===== src/rtl/fetch_pkg.sv =====
// Shared types and constants for the RV32I instruction-fetch stage.
// Holds the fetch FSM states, the NOP encoding and the IF/ID bundle.
package fetch_pkg;

  typedef enum logic [1:0] {
    S_REQ,
    S_WAIT,
    S_DROP
  } fetch_state_e;

  localparam logic [31:0] INSTR_NOP = 32'h0000_0013;

  typedef struct packed {
    logic        valid;
    logic [31:0] pc;
    logic [31:0] instr;
  } if_id_t;

endpackage


===== src/rtl/fetch_buffer.sv =====
// Two-entry IF/ID buffer: the decode-facing slot plus one hold slot.
// A push lands in IF/ID when it is free after this cycle's pop, else in hold.
module fetch_buffer
  import fetch_pkg::*;
#(
  parameter int WIDTH = 32
) (
  input  logic             clk_i,
  input  logic             reset_i,
  input  logic             push_i,
  input  logic [WIDTH-1:0] push_pc_i,
  input  logic [31:0]      push_instr_i,
  input  logic             flush_i,
  input  logic             pop_i,
  output logic             valid_o,
  output logic [WIDTH-1:0] pc_o,
  output logic [31:0]      instr_o,
  output logic             full_o
);

  logic             v0_q, v0_d;
  logic             v1_q, v1_d;
  logic [WIDTH-1:0] pc0_q, pc0_d;
  logic [WIDTH-1:0] pc1_q, pc1_d;
  logic [31:0]      in0_q, in0_d;
  logic [31:0]      in1_q, in1_d;

  // Next-state: flush wins, then pop shifts hold forward, then push fills
  always_comb begin
    v0_d  = v0_q;
    v1_d  = v1_q;
    pc0_d = pc0_q;
    pc1_d = pc1_q;
    in0_d = in0_q;
    in1_d = in1_q;
    if (flush_i) begin
      v0_d = 1'b0;
      v1_d = 1'b0;
    end else begin
      if (pop_i && v0_q) begin
        if (v1_q) begin
          pc0_d = pc1_q;
          in0_d = in1_q;
        end
        v0_d = v1_q;
        v1_d = 1'b0;
      end
      if (push_i) begin
        if (!v0_d) begin
          v0_d  = 1'b1;
          pc0_d = push_pc_i;
          in0_d = push_instr_i;
        end else begin
          v1_d  = 1'b1;
          pc1_d = push_pc_i;
          in1_d = push_instr_i;
        end
      end
    end
  end

  // Slot registers
  always_ff @(posedge clk_i) begin
    if (reset_i) begin
      v0_q  <= 1'b0;
      v1_q  <= 1'b0;
      pc0_q <= '0;
      pc1_q <= '0;
      in0_q <= INSTR_NOP;
      in1_q <= INSTR_NOP;
    end else begin
      v0_q  <= v0_d;
      v1_q  <= v1_d;
      pc0_q <= pc0_d;
      pc1_q <= pc1_d;
      in0_q <= in0_d;
      in1_q <= in1_d;
    end
  end

  assign valid_o = v0_q;
  assign pc_o    = pc0_q;
  assign instr_o = v0_q ? in0_q : INSTR_NOP;
  assign full_o  = v1_q;

endmodule


===== src/rtl/fetch_unit.sv =====
// RV32I fetch stage: PC, one-outstanding imem request FSM, IF/ID handoff.
// Optional FETCH_PERF_EN adds perf_fetched / perf_dropped counters.
module fetch_unit
  import fetch_pkg::*;
#(
  parameter int             WIDTH    = 32,
  parameter logic [WIDTH-1:0] RESET_PC = {WIDTH{1'b0}}
) (
  input  logic             clk,
  input  logic             reset,
  output logic             imem_req_valid,
  output logic [WIDTH-1:0] imem_req_addr,
  input  logic             imem_req_ready,
  input  logic             imem_rsp_valid,
  input  logic [31:0]      imem_rsp_data,
  input  logic             redirect_valid,
  input  logic [WIDTH-1:0] redirect_pc,
  input  logic             id_ready,
  output logic             if_valid,
  output logic [WIDTH-1:0] if_pc,
  output logic [31:0]      if_instr,
  output logic [WIDTH-1:0] if_pc_plus4
`ifdef FETCH_PERF_EN
  ,
  output logic [31:0]      perf_fetched,
  output logic [31:0]      perf_dropped
`endif
);

  fetch_state_e     state_q;
  logic [WIDTH-1:0] pc_q;
  logic             full;
  logic             hs;
  logic             rsp_take;
  logic [WIDTH-1:0] redir_pc;
  logic             unused_lo;

  assign unused_lo = ^redirect_pc[1:0];
  assign redir_pc  = {redirect_pc[WIDTH-1:2], 2'b00};

  // Request is a function of registered state; reset only masks it
  assign imem_req_valid = !reset && (state_q == S_REQ) && !full;
  assign imem_req_addr  = pc_q;
  assign hs             = imem_req_valid && imem_req_ready;
  assign rsp_take       = (state_q == S_WAIT) && imem_rsp_valid
                          && !redirect_valid;

  // Fetch FSM and PC; a redirect overrides every other event
  always_ff @(posedge clk) begin
    if (reset) begin
      state_q <= S_REQ;
      pc_q    <= RESET_PC;
    end else if (redirect_valid) begin
      pc_q <= redir_pc;
      unique case (state_q)
        S_REQ:   state_q <= hs ? S_DROP : S_REQ;
        S_WAIT:  state_q <= imem_rsp_valid ? S_REQ : S_DROP;
        S_DROP:  state_q <= imem_rsp_valid ? S_REQ : S_DROP;
        default: state_q <= S_REQ;
      endcase
    end else begin
      unique case (state_q)
        S_REQ: if (hs) state_q <= S_WAIT;
        S_WAIT: if (imem_rsp_valid) begin
          pc_q    <= pc_q + WIDTH'(4);
          state_q <= S_REQ;
        end
        S_DROP: if (imem_rsp_valid) state_q <= S_REQ;
        default: state_q <= S_REQ;
      endcase
    end
  end

  fetch_buffer #(.WIDTH(WIDTH)) u_buf (
    .clk_i       (clk),
    .reset_i     (reset),
    .push_i      (rsp_take),
    .push_pc_i   (pc_q),
    .push_instr_i(imem_rsp_data),
    .flush_i     (redirect_valid),
    .pop_i       (if_valid && id_ready),
    .valid_o     (if_valid),
    .pc_o        (if_pc),
    .instr_o     (if_instr),
    .full_o      (full)
  );

  assign if_pc_plus4 = if_pc + WIDTH'(4);

`ifdef FETCH_PERF_EN
  logic rsp_drop;
  assign rsp_drop = imem_rsp_valid
                    && ((state_q == S_DROP)
                    || ((state_q == S_WAIT) && redirect_valid));

  // Responses delivered vs. discarded
  always_ff @(posedge clk) begin
    if (reset) begin
      perf_fetched <= '0;
      perf_dropped <= '0;
    end else begin
      if (rsp_take) perf_fetched <= perf_fetched + 32'd1;
      if (rsp_drop) perf_dropped <= perf_dropped + 32'd1;
    end
  end
`else
  // No performance counters in this build
`endif

endmodule


===== config.mk =====
export PLATFORM = asap7
export DESIGN_NAME = fetch_unit
export DESIGN_NICKNAME = d
export VERILOG_FILES = /design/src/rtl/fetch_pkg.sv /design/src/rtl/fetch_buffer.sv /design/src/rtl/fetch_unit.sv
export SDC_FILE = /design/constraint.sdc
export NUM_CORES = 1
export LEC_CHECK = 0
export BUFFER_PORTS_ARGS = -buffer_cell BUFx4_ASAP7_75t_R
export CORE_ASPECT_RATIO = 0.6
export CORE_MARGIN = 1.5
export CORE_UTILIZATION = 35
export CORNER = BC
export CTS_BUF_LIST = BUFx2_ASAP7_75t_R BUFx4_ASAP7_75t_R BUFx8_ASAP7_75t_R
export CTS_CLUSTER_SIZE = 14
export DETAILED_ROUTE_END_ITERATION = 10
export PLACE_DENSITY = 0.64
export SYNTH_ARGS = -nofsm -noshare
export SYNTH_HDL_FRONTEND = slang
export SYNTH_SLANG_ARGS = --single-unit

===== constraint.sdc =====
# times in ps, capacitances in fF
create_clock -name clk -period 255 [get_ports clk]
set_clock_uncertainty 5 [all_clocks]
set_input_delay 25.5 -clock clk [delete_from_list [all_inputs] [get_ports clk]]
set_output_delay 25.5 -clock clk [all_outputs]
set_load 1 [all_outputs]

==> results.sh, run 1 <==
export IMPL_wl_mm=3.512
export IMPL_grt_pass1_vias=9167
export IMPL_finalSetupViolCount=21
export IMPL_io_buffers=195
export IMPL_cap_violations=0
export IMPL_whs_endpoint="imem_req_addr[26]"
export IMPL_cts_clk_slew_worst_paths_ps=15
export IMPL_avgRoutedWirePerCell_um=2.552
export IMPL_cts_buffer_depth=2
export IMPL_yosys_area_top_type="DFFHQNx1"
export IMPL_path_class="reg -> out"
export IMPL_synth_seq_cells=160
export IMPL_period_share_pct=115.6
export IMPL_dp_hpwl_mm=2.564
export IMPL_grt_max_degree=63
export IMPL_fin_util_pct=44.18
export IMPL_tritoncts="built"
export IMPL_drive_above_1_share_pct=49.61
export IMPL_cp_end_kind="output pin"
export IMPL_fin_hold_ws_ps=2.433
export IMPL_seq_area_frac_synth_pct=36.97
export IMPL_hp_class="in -> reg"
export IMPL_worst_pin_slew_ps=112.6
export IMPL_synth_area_sq_um=126.2
export IMPL_clock_fmax_ghz=3.391
export IMPL_setup_slack_ps=-39.88
export IMPL_syn2layout_area_growth_pct=24.88
export IMPL_hp_start="redirect_pc[26]"
export IMPL_timing_reg2reg_setup_slack_ps=18
export IMPL_grt_ovfl_total=0
export IMPL_synth_cell_types=33
export IMPL_status="complete, but fails checks"
export IMPL_critPathLaunchType="flop"
export IMPL_cts_buffers=17
export IMPL_powerDensity_nw_per_um2=12320
export IMPL_clk_latency_ps=51
export IMPL_drtPass1Iterations=4
export IMPL_yosysTopAreaCellShare_pct=36.97
export IMPL_io_pins=200
export IMPL_ys_warn_count=1
export IMPL_die_w_um=27.51
export IMPL_clockRootBuffer="BUFx8"
export IMPL_initial_core_util_pct=35.38
export IMPL_drt_iter0_markers=261
export IMPL_route_vias_total=10415
export IMPL_r2r_start="state_q[1]"
export IMPL_die_area_sq_um=487.2
export IMPL_synth_cells=1027
export IMPL_netlist_top_cells_area="DFFHQNx1, OA211x2, NAND2x1, OA21x2, AND3x1"
export IMPL_core_area_sq_um=356.7
export IMPL_leakagePower_nw=119.2
export IMPL_synth_most_common_cell="DFFHQNx1"
export IMPL_ant_nets=0
export IMPL_nets=1325
export IMPL_cts_sinks=160
export IMPL_violations="setup timing"
export IMPL_synth_top_cells_by_count="DFFHQNx1, OA211x2, INVx1"
export IMPL_timing_critical_path_fanout_max=4
export IMPL_drc=0
export IMPL_finalPower_mw=1.942
export IMPL_gp_congestion=0.5611
export IMPL_async_flop_share_pct=0
export IMPL_grt_pass1_wl_mm=5.242
export IMPL_drv_slew=0
export IMPL_peakVddDrop_mv=5.042
export IMPL_tns_ps=-502.7
export IMPL_layout_min_cycle_time_ps=294.9
export IMPL_num_antenna_cells=0
export IMPL_synth_ff_type="DFFHQNx1"
export IMPL_viasPerCell=7.569
export IMPL_h_tree_depth=4
export IMPL_syn_avg_cell_area_sq_um=0.1229
export IMPL_pre_cts_slack_ps=-0.00001388
export IMPL_worstPathRequired_ps=225
export IMPL_rows=54
export IMPL_die_y_um=17.71
export IMPL_rsz0062_at_grt="true"
export IMPL_max_slew_margin_pct=64.82
export IMPL_r2r_end="u_buf.pc1_q[22]"
export IMPL_worst_r2r_cell_count=6
export IMPL_hold_depth=3
export IMPL_grtUsageTotal_pct=8.546
export IMPL_hold_viol=0
export IMPL_cp_arrival_ps=264
## layer usage
layer  wire length, um  global-route usage [%]
M7                   0                       0
M6                   0                       0
M5                 103                   1.725
M4                 387                   3.563
M3                1456                   14.39
M2                1565                   22.40
## kinds of logic (layout without fill, tap and decap cells)
group | after synthesis | count (layout) | synth area share, %
flops | 160 | 160 | 36.97
buf+inv | 196 | 436 | 8.827
compound gates | 246 | 246 | 21.68
xor+xnor | 34 | 34 | 4.367
simple gates | 390 | 390 | 28.12
other cells | 1 | 2 | 0.03466
## worst max-delay path by stage
stage                             start         endpoint  cells after the start
after floorplan           u_buf.pc_o[2]  if_pc_plus4[31]                      6
after global placement    u_buf.pc_o[5]  if_pc_plus4[31]                      6
after detailed placement  u_buf.pc_o[5]  if_pc_plus4[31]                      6
after CTS                 u_buf.pc_o[2]  if_pc_plus4[20]                      7
after global routing      u_buf.pc_o[6]  if_pc_plus4[31]                      6
final                     u_buf.pc_o[2]  if_pc_plus4[20]                      7
## placed cells by master (no fill, tap or decap), drive strengths merged, types with 11 or more instances in the layout
master / count
AND2: 20
OR3: 47
OR5: 14
BUF: 312
AO21: 20
XNOR2: 33
OR4: 21
OAI21: 11
INV: 122
OA211: 123
OA21: 68
NOR2: 46
AND3: 78
NAND2: 105
DFFHQN: 160
OR2: 48
## what timing repair did
action / 4_1_cts / 5_1_grt
pin swaps: 17 / 8
resized for setup: 35 / 6
hold buffers: 49 / 0
setup buffers: 7 / 0
endpoints found under the hold margin: 44 / 0
setup endpoints to repair: 21 / 23
## critical path, cell delays in order (launching register included)
cell and delay (ps):
DFFHQNx1 38, OR5x1 40, OR3x2 29, BUFx3 17
OR2x4 25, OR3x1 24, XNOR2x2 23, BUFx4 18
## metrics by stage
| step | instances | cell area [sq um] |
|---|---|---|
| finish | 1376 | 157.6 |
| global placement | 1288 | 147.5 |
| detailed placement | 1288 | 147.5 |
| global route | 1376 | 157.6 |
| CTS | 1376 | 157.4 |
| floorplan | 1028 | 126.2 |
## layout make-up
cell class	count	area (sq um)
fill	1821	199.1
multi-input combinational	670	68.61
sequential	160	46.66
timing repair buffer	293	29.28
inverter	111	4.884
clock buffer	19	3.222
tap	108	3.149
clock inverter	13	1.691
tie	2	0.08748
## state kept, by name, summed over array words and instances, names as in the netlist
register	flops
state_q	2
u_buf.pc_o	32
u_buf.in1_q	32
u_buf.pc1_q	30
u_buf.valid_o	1
u_buf.in0_q	32
imem_req_addr	30
u_buf.full_o	1
## power breakdown
group,internal (mW),switching (mW),leakage [nW]
registers,0.961,0.0179,26.1
logic,0.107,0.0874,89.4
clock network,0.361,0.408,3.79
total,1.43,0.513,119
No activity file was read; power rests on OpenSTA's default activity.
==> run 2: changes to the inputs <==
CAP_MARGIN = 20   (was default)
GPL_ROUTABILITY_DRIVEN = 0   (was default)
RECOVER_POWER = 100   (was default)
==> run 2 against run 1 <==
Global-route usage did not move. Total power barely moved. Hold slack barely moved. Routed wire length rose by 0.23%. Combinational power barely moved. Critical path depth did not move. Highest routed layer unchanged. First-iteration DRC count rose by 12%. The run still ends with setup timing unresolved. Register-to-register slack got worse by 30 ps. Clock-buffer cell count did not move. Utilization fell by 0.14 points. Largest cell class unchanged. Via count rose by 0.49%. Cell area fell by 0.31%.
==> results.sh, run 2 (synthesized netlist as in run 1, its figures left out) <==
export IMPL_grt_pass1_wl_mm=5.242
export IMPL_timing_reg2reg_setup_slack_ps=-11
export IMPL_period_share_pct=115.4
export IMPL_cap_violations=0
export IMPL_leakagePower_nw=117.8
export IMPL_hp_class="in -> reg"
export IMPL_die_y_um=17.71
export IMPL_status="complete, but fails checks"
export IMPL_finalSetupViolCount=44
export IMPL_rows=54
export IMPL_wl_mm=3.520
export IMPL_violations="setup timing"
export IMPL_drive_above_1_share_pct=49.37
export IMPL_syn2layout_area_growth_pct=24.48
export IMPL_hold_viol=0
export IMPL_peakVddDrop_mv=5.009
export IMPL_cts_clk_slew_worst_paths_ps=14
export IMPL_die_w_um=27.51
export IMPL_tns_ps=-606.8
export IMPL_clock_fmax_ghz=3.397
export IMPL_timing_critical_path_fanout_max=4
export IMPL_clockRootBuffer="BUFx8"
export IMPL_initial_core_util_pct=35.38
export IMPL_final_common_cell="BUFx4"
export IMPL_h_tree_depth=4
export IMPL_ant_nets=0
export IMPL_core_area_sq_um=356.7
export IMPL_worst_r2r_cell_count=6
export IMPL_cts_buffer_depth=2
export IMPL_layout_min_cycle_time_ps=294.4
export IMPL_fillers=1831
export IMPL_final_cell_mix="BUFx4, DFFHQNx1, OA211x2"
export IMPL_r2r_start="state_q[1]"
export IMPL_cts_buffers=17
export IMPL_drc=0
export IMPL_grtUsageTotal_pct=8.546
export IMPL_viasPerCell=7.606
export IMPL_cp_end_kind="output pin"
export IMPL_path_class="reg -> out"
export IMPL_drtPass1Iterations=4
export IMPL_clk_latency_ps=51
export IMPL_grt_ovfl_total=0
export IMPL_grt_pass1_vias=9167
export IMPL_die_area_sq_um=487.2
export IMPL_nets=1325
export IMPL_r2r_end="u_buf.pc1_q[22]"
export IMPL_powerDensity_nw_per_um2=12350
export IMPL_startpoint="u_buf.pc_o[6]"
export IMPL_drt_iter0_markers=293
export IMPL_setup_slack_ps=-39.39
export IMPL_critPathLaunchType="flop"
export IMPL_dp_hpwl_mm=2.564
export IMPL_num_antenna_cells=0
export IMPL_cts_sinks=160
export IMPL_io_pins=200
export IMPL_dp_cells=1288
export IMPL_worst_pin_slew_ps=149.7
export IMPL_avgRoutedWirePerCell_um=2.558
export IMPL_route_vias_total=10466
export IMPL_worstPathRequired_ps=225
export IMPL_rsz0062_at_grt="true"
export IMPL_tritoncts="built"
export IMPL_fin_util_pct=44.04
export IMPL_max_slew_margin_pct=53.23
export IMPL_final_cells=1376
export IMPL_pre_cts_slack_ps=-0.00001388
export IMPL_crit_end="if_pc_plus4[20]"
export IMPL_cp_arrival_ps=264
export IMPL_drv_slew=0
export IMPL_grt_max_degree=63
export IMPL_io_buffers=195
==> run 2: changes by cell type in the layout (fill, tap and decap cells not counted) <==
cell	previous run	this run
AND4x1	3	4
AND4x2	2	1
BUFx2	50	66
BUFx3	34	21
BUFx4	177	178
BUFx6f	28	24
INVx1	109	110
INVx2	2	1
OR3x1	41	42
OR3x2	3	2
==> run 2: metal layers <==
layer  up-vias  routed length [um]  track usage [%]
M6           0                   0                0
M7           -                   0                0
M1        3969                   -                -
M4         136                 375            3.563
M2        5653                1574            22.40
M5           0                 103            1.725
M3         708                1467            14.39
==> run 2: critical path, stage by stage (launching register included) <==
cell and delay (ps):
DFFHQNx1 38, OR5x1 40, OR3x2 29, BUFx3 17, OR2x4 25, OR3x1 24
XNOR2x2 23, BUFx4 18
==> run 2: cell type report <==
| cell class | count | area [sq um] | area share, % |
|---|---|---|---|
| multi-input combinational | 670 | 68.58 | 43.66 |
| sequential | 160 | 46.66 | 29.70 |
| timing repair buffer | 293 | 28.82 | 18.35 |
| inverter | 111 | 4.870 | 3.100 |
| clock buffer | 19 | 3.222 | 2.051 |
| tap | 108 | 3.149 | 2.005 |
| clock inverter | 13 | 1.691 | 1.077 |
| tie | 2 | 0.08748 | 0.05569 |
==> run 2: how the worst min path moves through the flow <==
stage | startpoint | to | slack [ps] | depth (start not counted)
3_5_place_dp | u_buf.pc_o[1] | u_buf.pc_o[1] | 33 | 1
4_1_cts | imem_req_ready | state_q[0] | 0.2 | 3
3_3_place_gp | u_buf.pc_o[1] | u_buf.pc_o[1] | 32 | 1
6_report | imem_req_ready | state_q[0] | 2 | 3
2_1_floorplan | redirect_pc[27] | imem_req_addr[27] | 23 | 2
5_1_grt | redirect_pc[10] | imem_req_addr[10] | 0.09 | 3
==> run 2: timing repair <==
action / 4_1_cts / 5_1_grt
setup endpoints to repair: 21 / 23
endpoints found under the hold margin: 44 / 0
hold buffers: 49 / 0
pin swaps: 17 / 8
setup buffers: 7 / 0
gates resized for setup: 35 / 6
==> run 2: where the power goes <==
group	internal (mW)	total, mW	switching [mW]	leakage, nW
clock	0.361	0.768	0.407	3.79
combinational	0.107	0.194	0.0874	88.0
sequential	0.961	0.978	0.0178	26.1
==> run 2: metrics by stage <==
stage                     hold slack [ps]  power, mW  cell area [sq um]
after global placement              32.39      1.188              147.5
after global routing              0.09393      1.984              157.1
after floorplan                     23.41      1.104              126.2
after detailed placement            32.60      1.188              147.5
final                               2.467      1.941              157.1
after CTS                          0.2301      1.949              157.4
==> run 3: changes to the inputs <==
BUFFER_PORTS_ARGS = default   (was -buffer_cell BUFx4_ASAP7_75t_R)
CORE_UTILIZATION = 40   (was 35)
DONT_BUFFER_PORTS = 1   (was default)
PLACE_DENSITY = 0.65   (was 0.64)
RECOVER_POWER = 50   (was 100)
==> run 3 against run 2 <==
The flow still finishes with violations (setup timing). Combinational power is 19% lower. Utilization is 1.9 points higher. Clock-buffer cell count is 4 higher. Non-clock buffer count is 113 lower. Global-route usage is 1.0 points higher. Final cell count is 8.8% lower. Routed wire length is 0.28% higher. First-iteration DRC count is 9.2% higher. Sequential power hardly changed. Highest routed layer unchanged.
==> results.sh, run 3 (synthesized netlist as in run 1, its figures left out) <==
export IMPL_status="complete, but fails checks"
export IMPL_violations="setup timing"
export IMPL_route_vias_total=10188
export IMPL_h_tree_depth=4
export IMPL_final_cell_mix="DFFHQNx1, BUFx2, OA211x2"
export IMPL_cts_buffer_depth=2
export IMPL_hold_viol=0
export IMPL_dp_hpwl_mm=2.450
export IMPL_r2r_end="u_buf.in1_q[9]"
export IMPL_startpoint="u_buf.pc_o[14]"
export IMPL_timing_reg2reg_setup_slack_ps=5
export IMPL_worstPathRequired_ps=225
export IMPL_period_share_pct=110.3
export IMPL_layout_min_cycle_time_ps=281.3
export IMPL_top_layer="M5"
export IMPL_critPathMaxStageDelay_ps=40
export IMPL_pwr_share_comb_pct=8.3
export IMPL_die_area_sq_um=434.5
export IMPL_internal_power_mw=1.421
export IMPL_cp_end_kind="output pin"
export IMPL_num_antenna_cells=0
export IMPL_crit_slowest_cell="DFFHQNx1"
export IMPL_swShare_pct=24.82
export IMPL_finalSetupViolCount=18
export IMPL_max_slew_margin_pct=53.44
export IMPL_grt_pass1_wl_mm=5.132
export IMPL_worst_r2r_cell_count=6
export IMPL_cp_cell_sequence="OR5x1, OR3x2, BUFx3, OR2x4, OR3x1, XNOR2x2"
export IMPL_cts_clk_slew_worst_paths_ps=16
export IMPL_drtPass1Iterations=4
export IMPL_clock_fmax_ghz=3.555
export IMPL_path_class="reg -> out"
export IMPL_fin_area_sq_um=141.9
export IMPL_r2r_start="state_q[1]"
export IMPL_hp_class="in -> reg"
export IMPL_die_y_um=16.76
export IMPL_ant_nets=0
export IMPL_rsz0062_at_grt="true"
export IMPL_drc=0
export IMPL_rows=50
export IMPL_fillers=1574
export IMPL_grt_ovfl_total=0
export IMPL_clk_latency_ps=50
export IMPL_grtUsageTotal_pct=9.565
export IMPL_peakVddDrop_mv=6.013
export IMPL_powerDensity_nw_per_um2=13330
export IMPL_die_w_um=25.93
export IMPL_wl_m4_um=495
export IMPL_nets=1212
export IMPL_leakagePower_nw=102.2
export IMPL_initial_core_util_pct=40.83
export IMPL_pwr_share_clk_pct=39.9
export IMPL_tritoncts="built"
export IMPL_drt_iter0_markers=320
export IMPL_cap_violations=0
export IMPL_io_pins=200
export IMPL_crit_end="if_pc_plus4[20]"
export IMPL_grt_max_degree=47
export IMPL_wl_m3_mm=1.443
export IMPL_setup_slack_ps=-26.28
export IMPL_grt_pass1_vias=8968
export IMPL_dpl_cell_area_sq_um=126.3
export IMPL_power_frac_seq_pct=51.8
export IMPL_avgRoutedWirePerCell_um=2.813
export IMPL_cts_sinks=160
export IMPL_critPathLaunchType="flop"
export IMPL_cp_arrival_ps=251
export IMPL_drive_above_1_share_pct=44.42
export IMPL_wl_mm=3.530
export IMPL_timing_critical_path_fanout_max=4
export IMPL_clockRootBuffer="BUFx8"
export IMPL_syn2layout_area_growth_pct=12.44
export IMPL_cts_buffers=17
export IMPL_fin_hold_ws_ps=3.379
export IMPL_final_common_cell="DFFHQNx1"
export IMPL_p_sw_uw=469.2
export IMPL_viasPerCell=8.118
export IMPL_io_buffers=0
export IMPL_drv_slew=0
export IMPL_worst_pin_slew_ps=149.0
export IMPL_routedLengthm2_mm=1.439
export IMPL_core_area_sq_um=309.1
==> run 3: cell count changes in the layout (fill, tap and decap cells not counted), moves of 2 or more <==
cell          previous run  this run
INVx2                    1         4
INVx4                    2         5
BUFx4                  178         0
BUFx3                   21        14
INVx6                    3         0
BUFx6f                  24        10
BUFx8                   18        20
CKINVDCx5p33             2         0
BUFx4f                   5         0
INVx5                    3         0
BUFx2                   66       158
==> run 3: worst min path at each step <==
stage | cells after the start | from | endpoint | slack, ps
2_1_floorplan | 2 | redirect_pc[27] | imem_req_addr[27] | 23
3_3_place_gp | 1 | reset | imem_req_addr[5] | 21
3_5_place_dp | 1 | reset | imem_req_addr[5] | 21
4_1_cts | 3 | redirect_pc[31] | imem_req_addr[31] | 0.2
5_1_grt | 4 | redirect_pc[12] | imem_req_addr[12] | 0.4
6_report | 3 | redirect_pc[31] | imem_req_addr[31] | 3
==> run 3: per-stage QoR <==
step,power [mW],setup slack (ps),instances,setup TNS (ps),utilization (%)
final,1.891,-26.28,1255,-245.8,45.91
after global routing,1.937,-30.92,1255,-365.5,45.91
after CTS,1.901,-26.17,1250,-266.2,45.86
after detailed placement,1.117,21.22,1070,0,40.87
after global placement,1.116,22.22,1070,0,40.87
after floorplan,1.104,12.58,1028,0,-
==> run 3: per-layer routing <==
layer / track usage (%) / vias up
M1: - / 3746
M2: 23.72 / 5452
M6: 0 / 0
M5: 3.024 / 0
M4: 4.329 / 150
M7: 0 / -
M3: 16.06 / 840
==> run 3: power by group through the flow <==
stage,combinational (mW),clock (mW),sequential (mW)
6_report,0.158,0.754,0.980
5_1_grt,0.165,0.793,0.979
4_1_cts,0.158,0.764,0.979
3_5_place_dp,0.107,0,1.01
3_3_place_gp,0.107,0,1.01
2_1_floorplan,0.0971,0,1.01
==> run 3: repair_timing <==
item / in CTS / in global routing
hold endpoints to repair: 100 / 0
endpoints found under the setup margin: 19 / 20
setup buffers: 7 / 5
resized for setup: 4 / 3
pin swaps: 7 / 13
hold buffers: 141 / 0
==> run 3: layout make-up <==
class	count	area [sq um]	area share [%]
Tap cell	100	2.916	2.055
Clock inverter	9	0.6998	0.4932
Tie cell	2	0.08748	0.06165
Sequential cell	160	46.66	32.88
Multi-Input combinational cell	670	68.51	48.28
Clock buffer	23	3.718	2.620
Inverter	111	4.884	3.442
Timing Repair Buffer	180	14.42	10.16
==> run 3: critical path, delay by kind of cell, from the launching register on <==
family                 cells  cell delay (ps)
AND/OR/NAND/NOR            4              116
XOR/XNOR                   1               23
flip-flops                 1               40
buffers and inverters      1               18
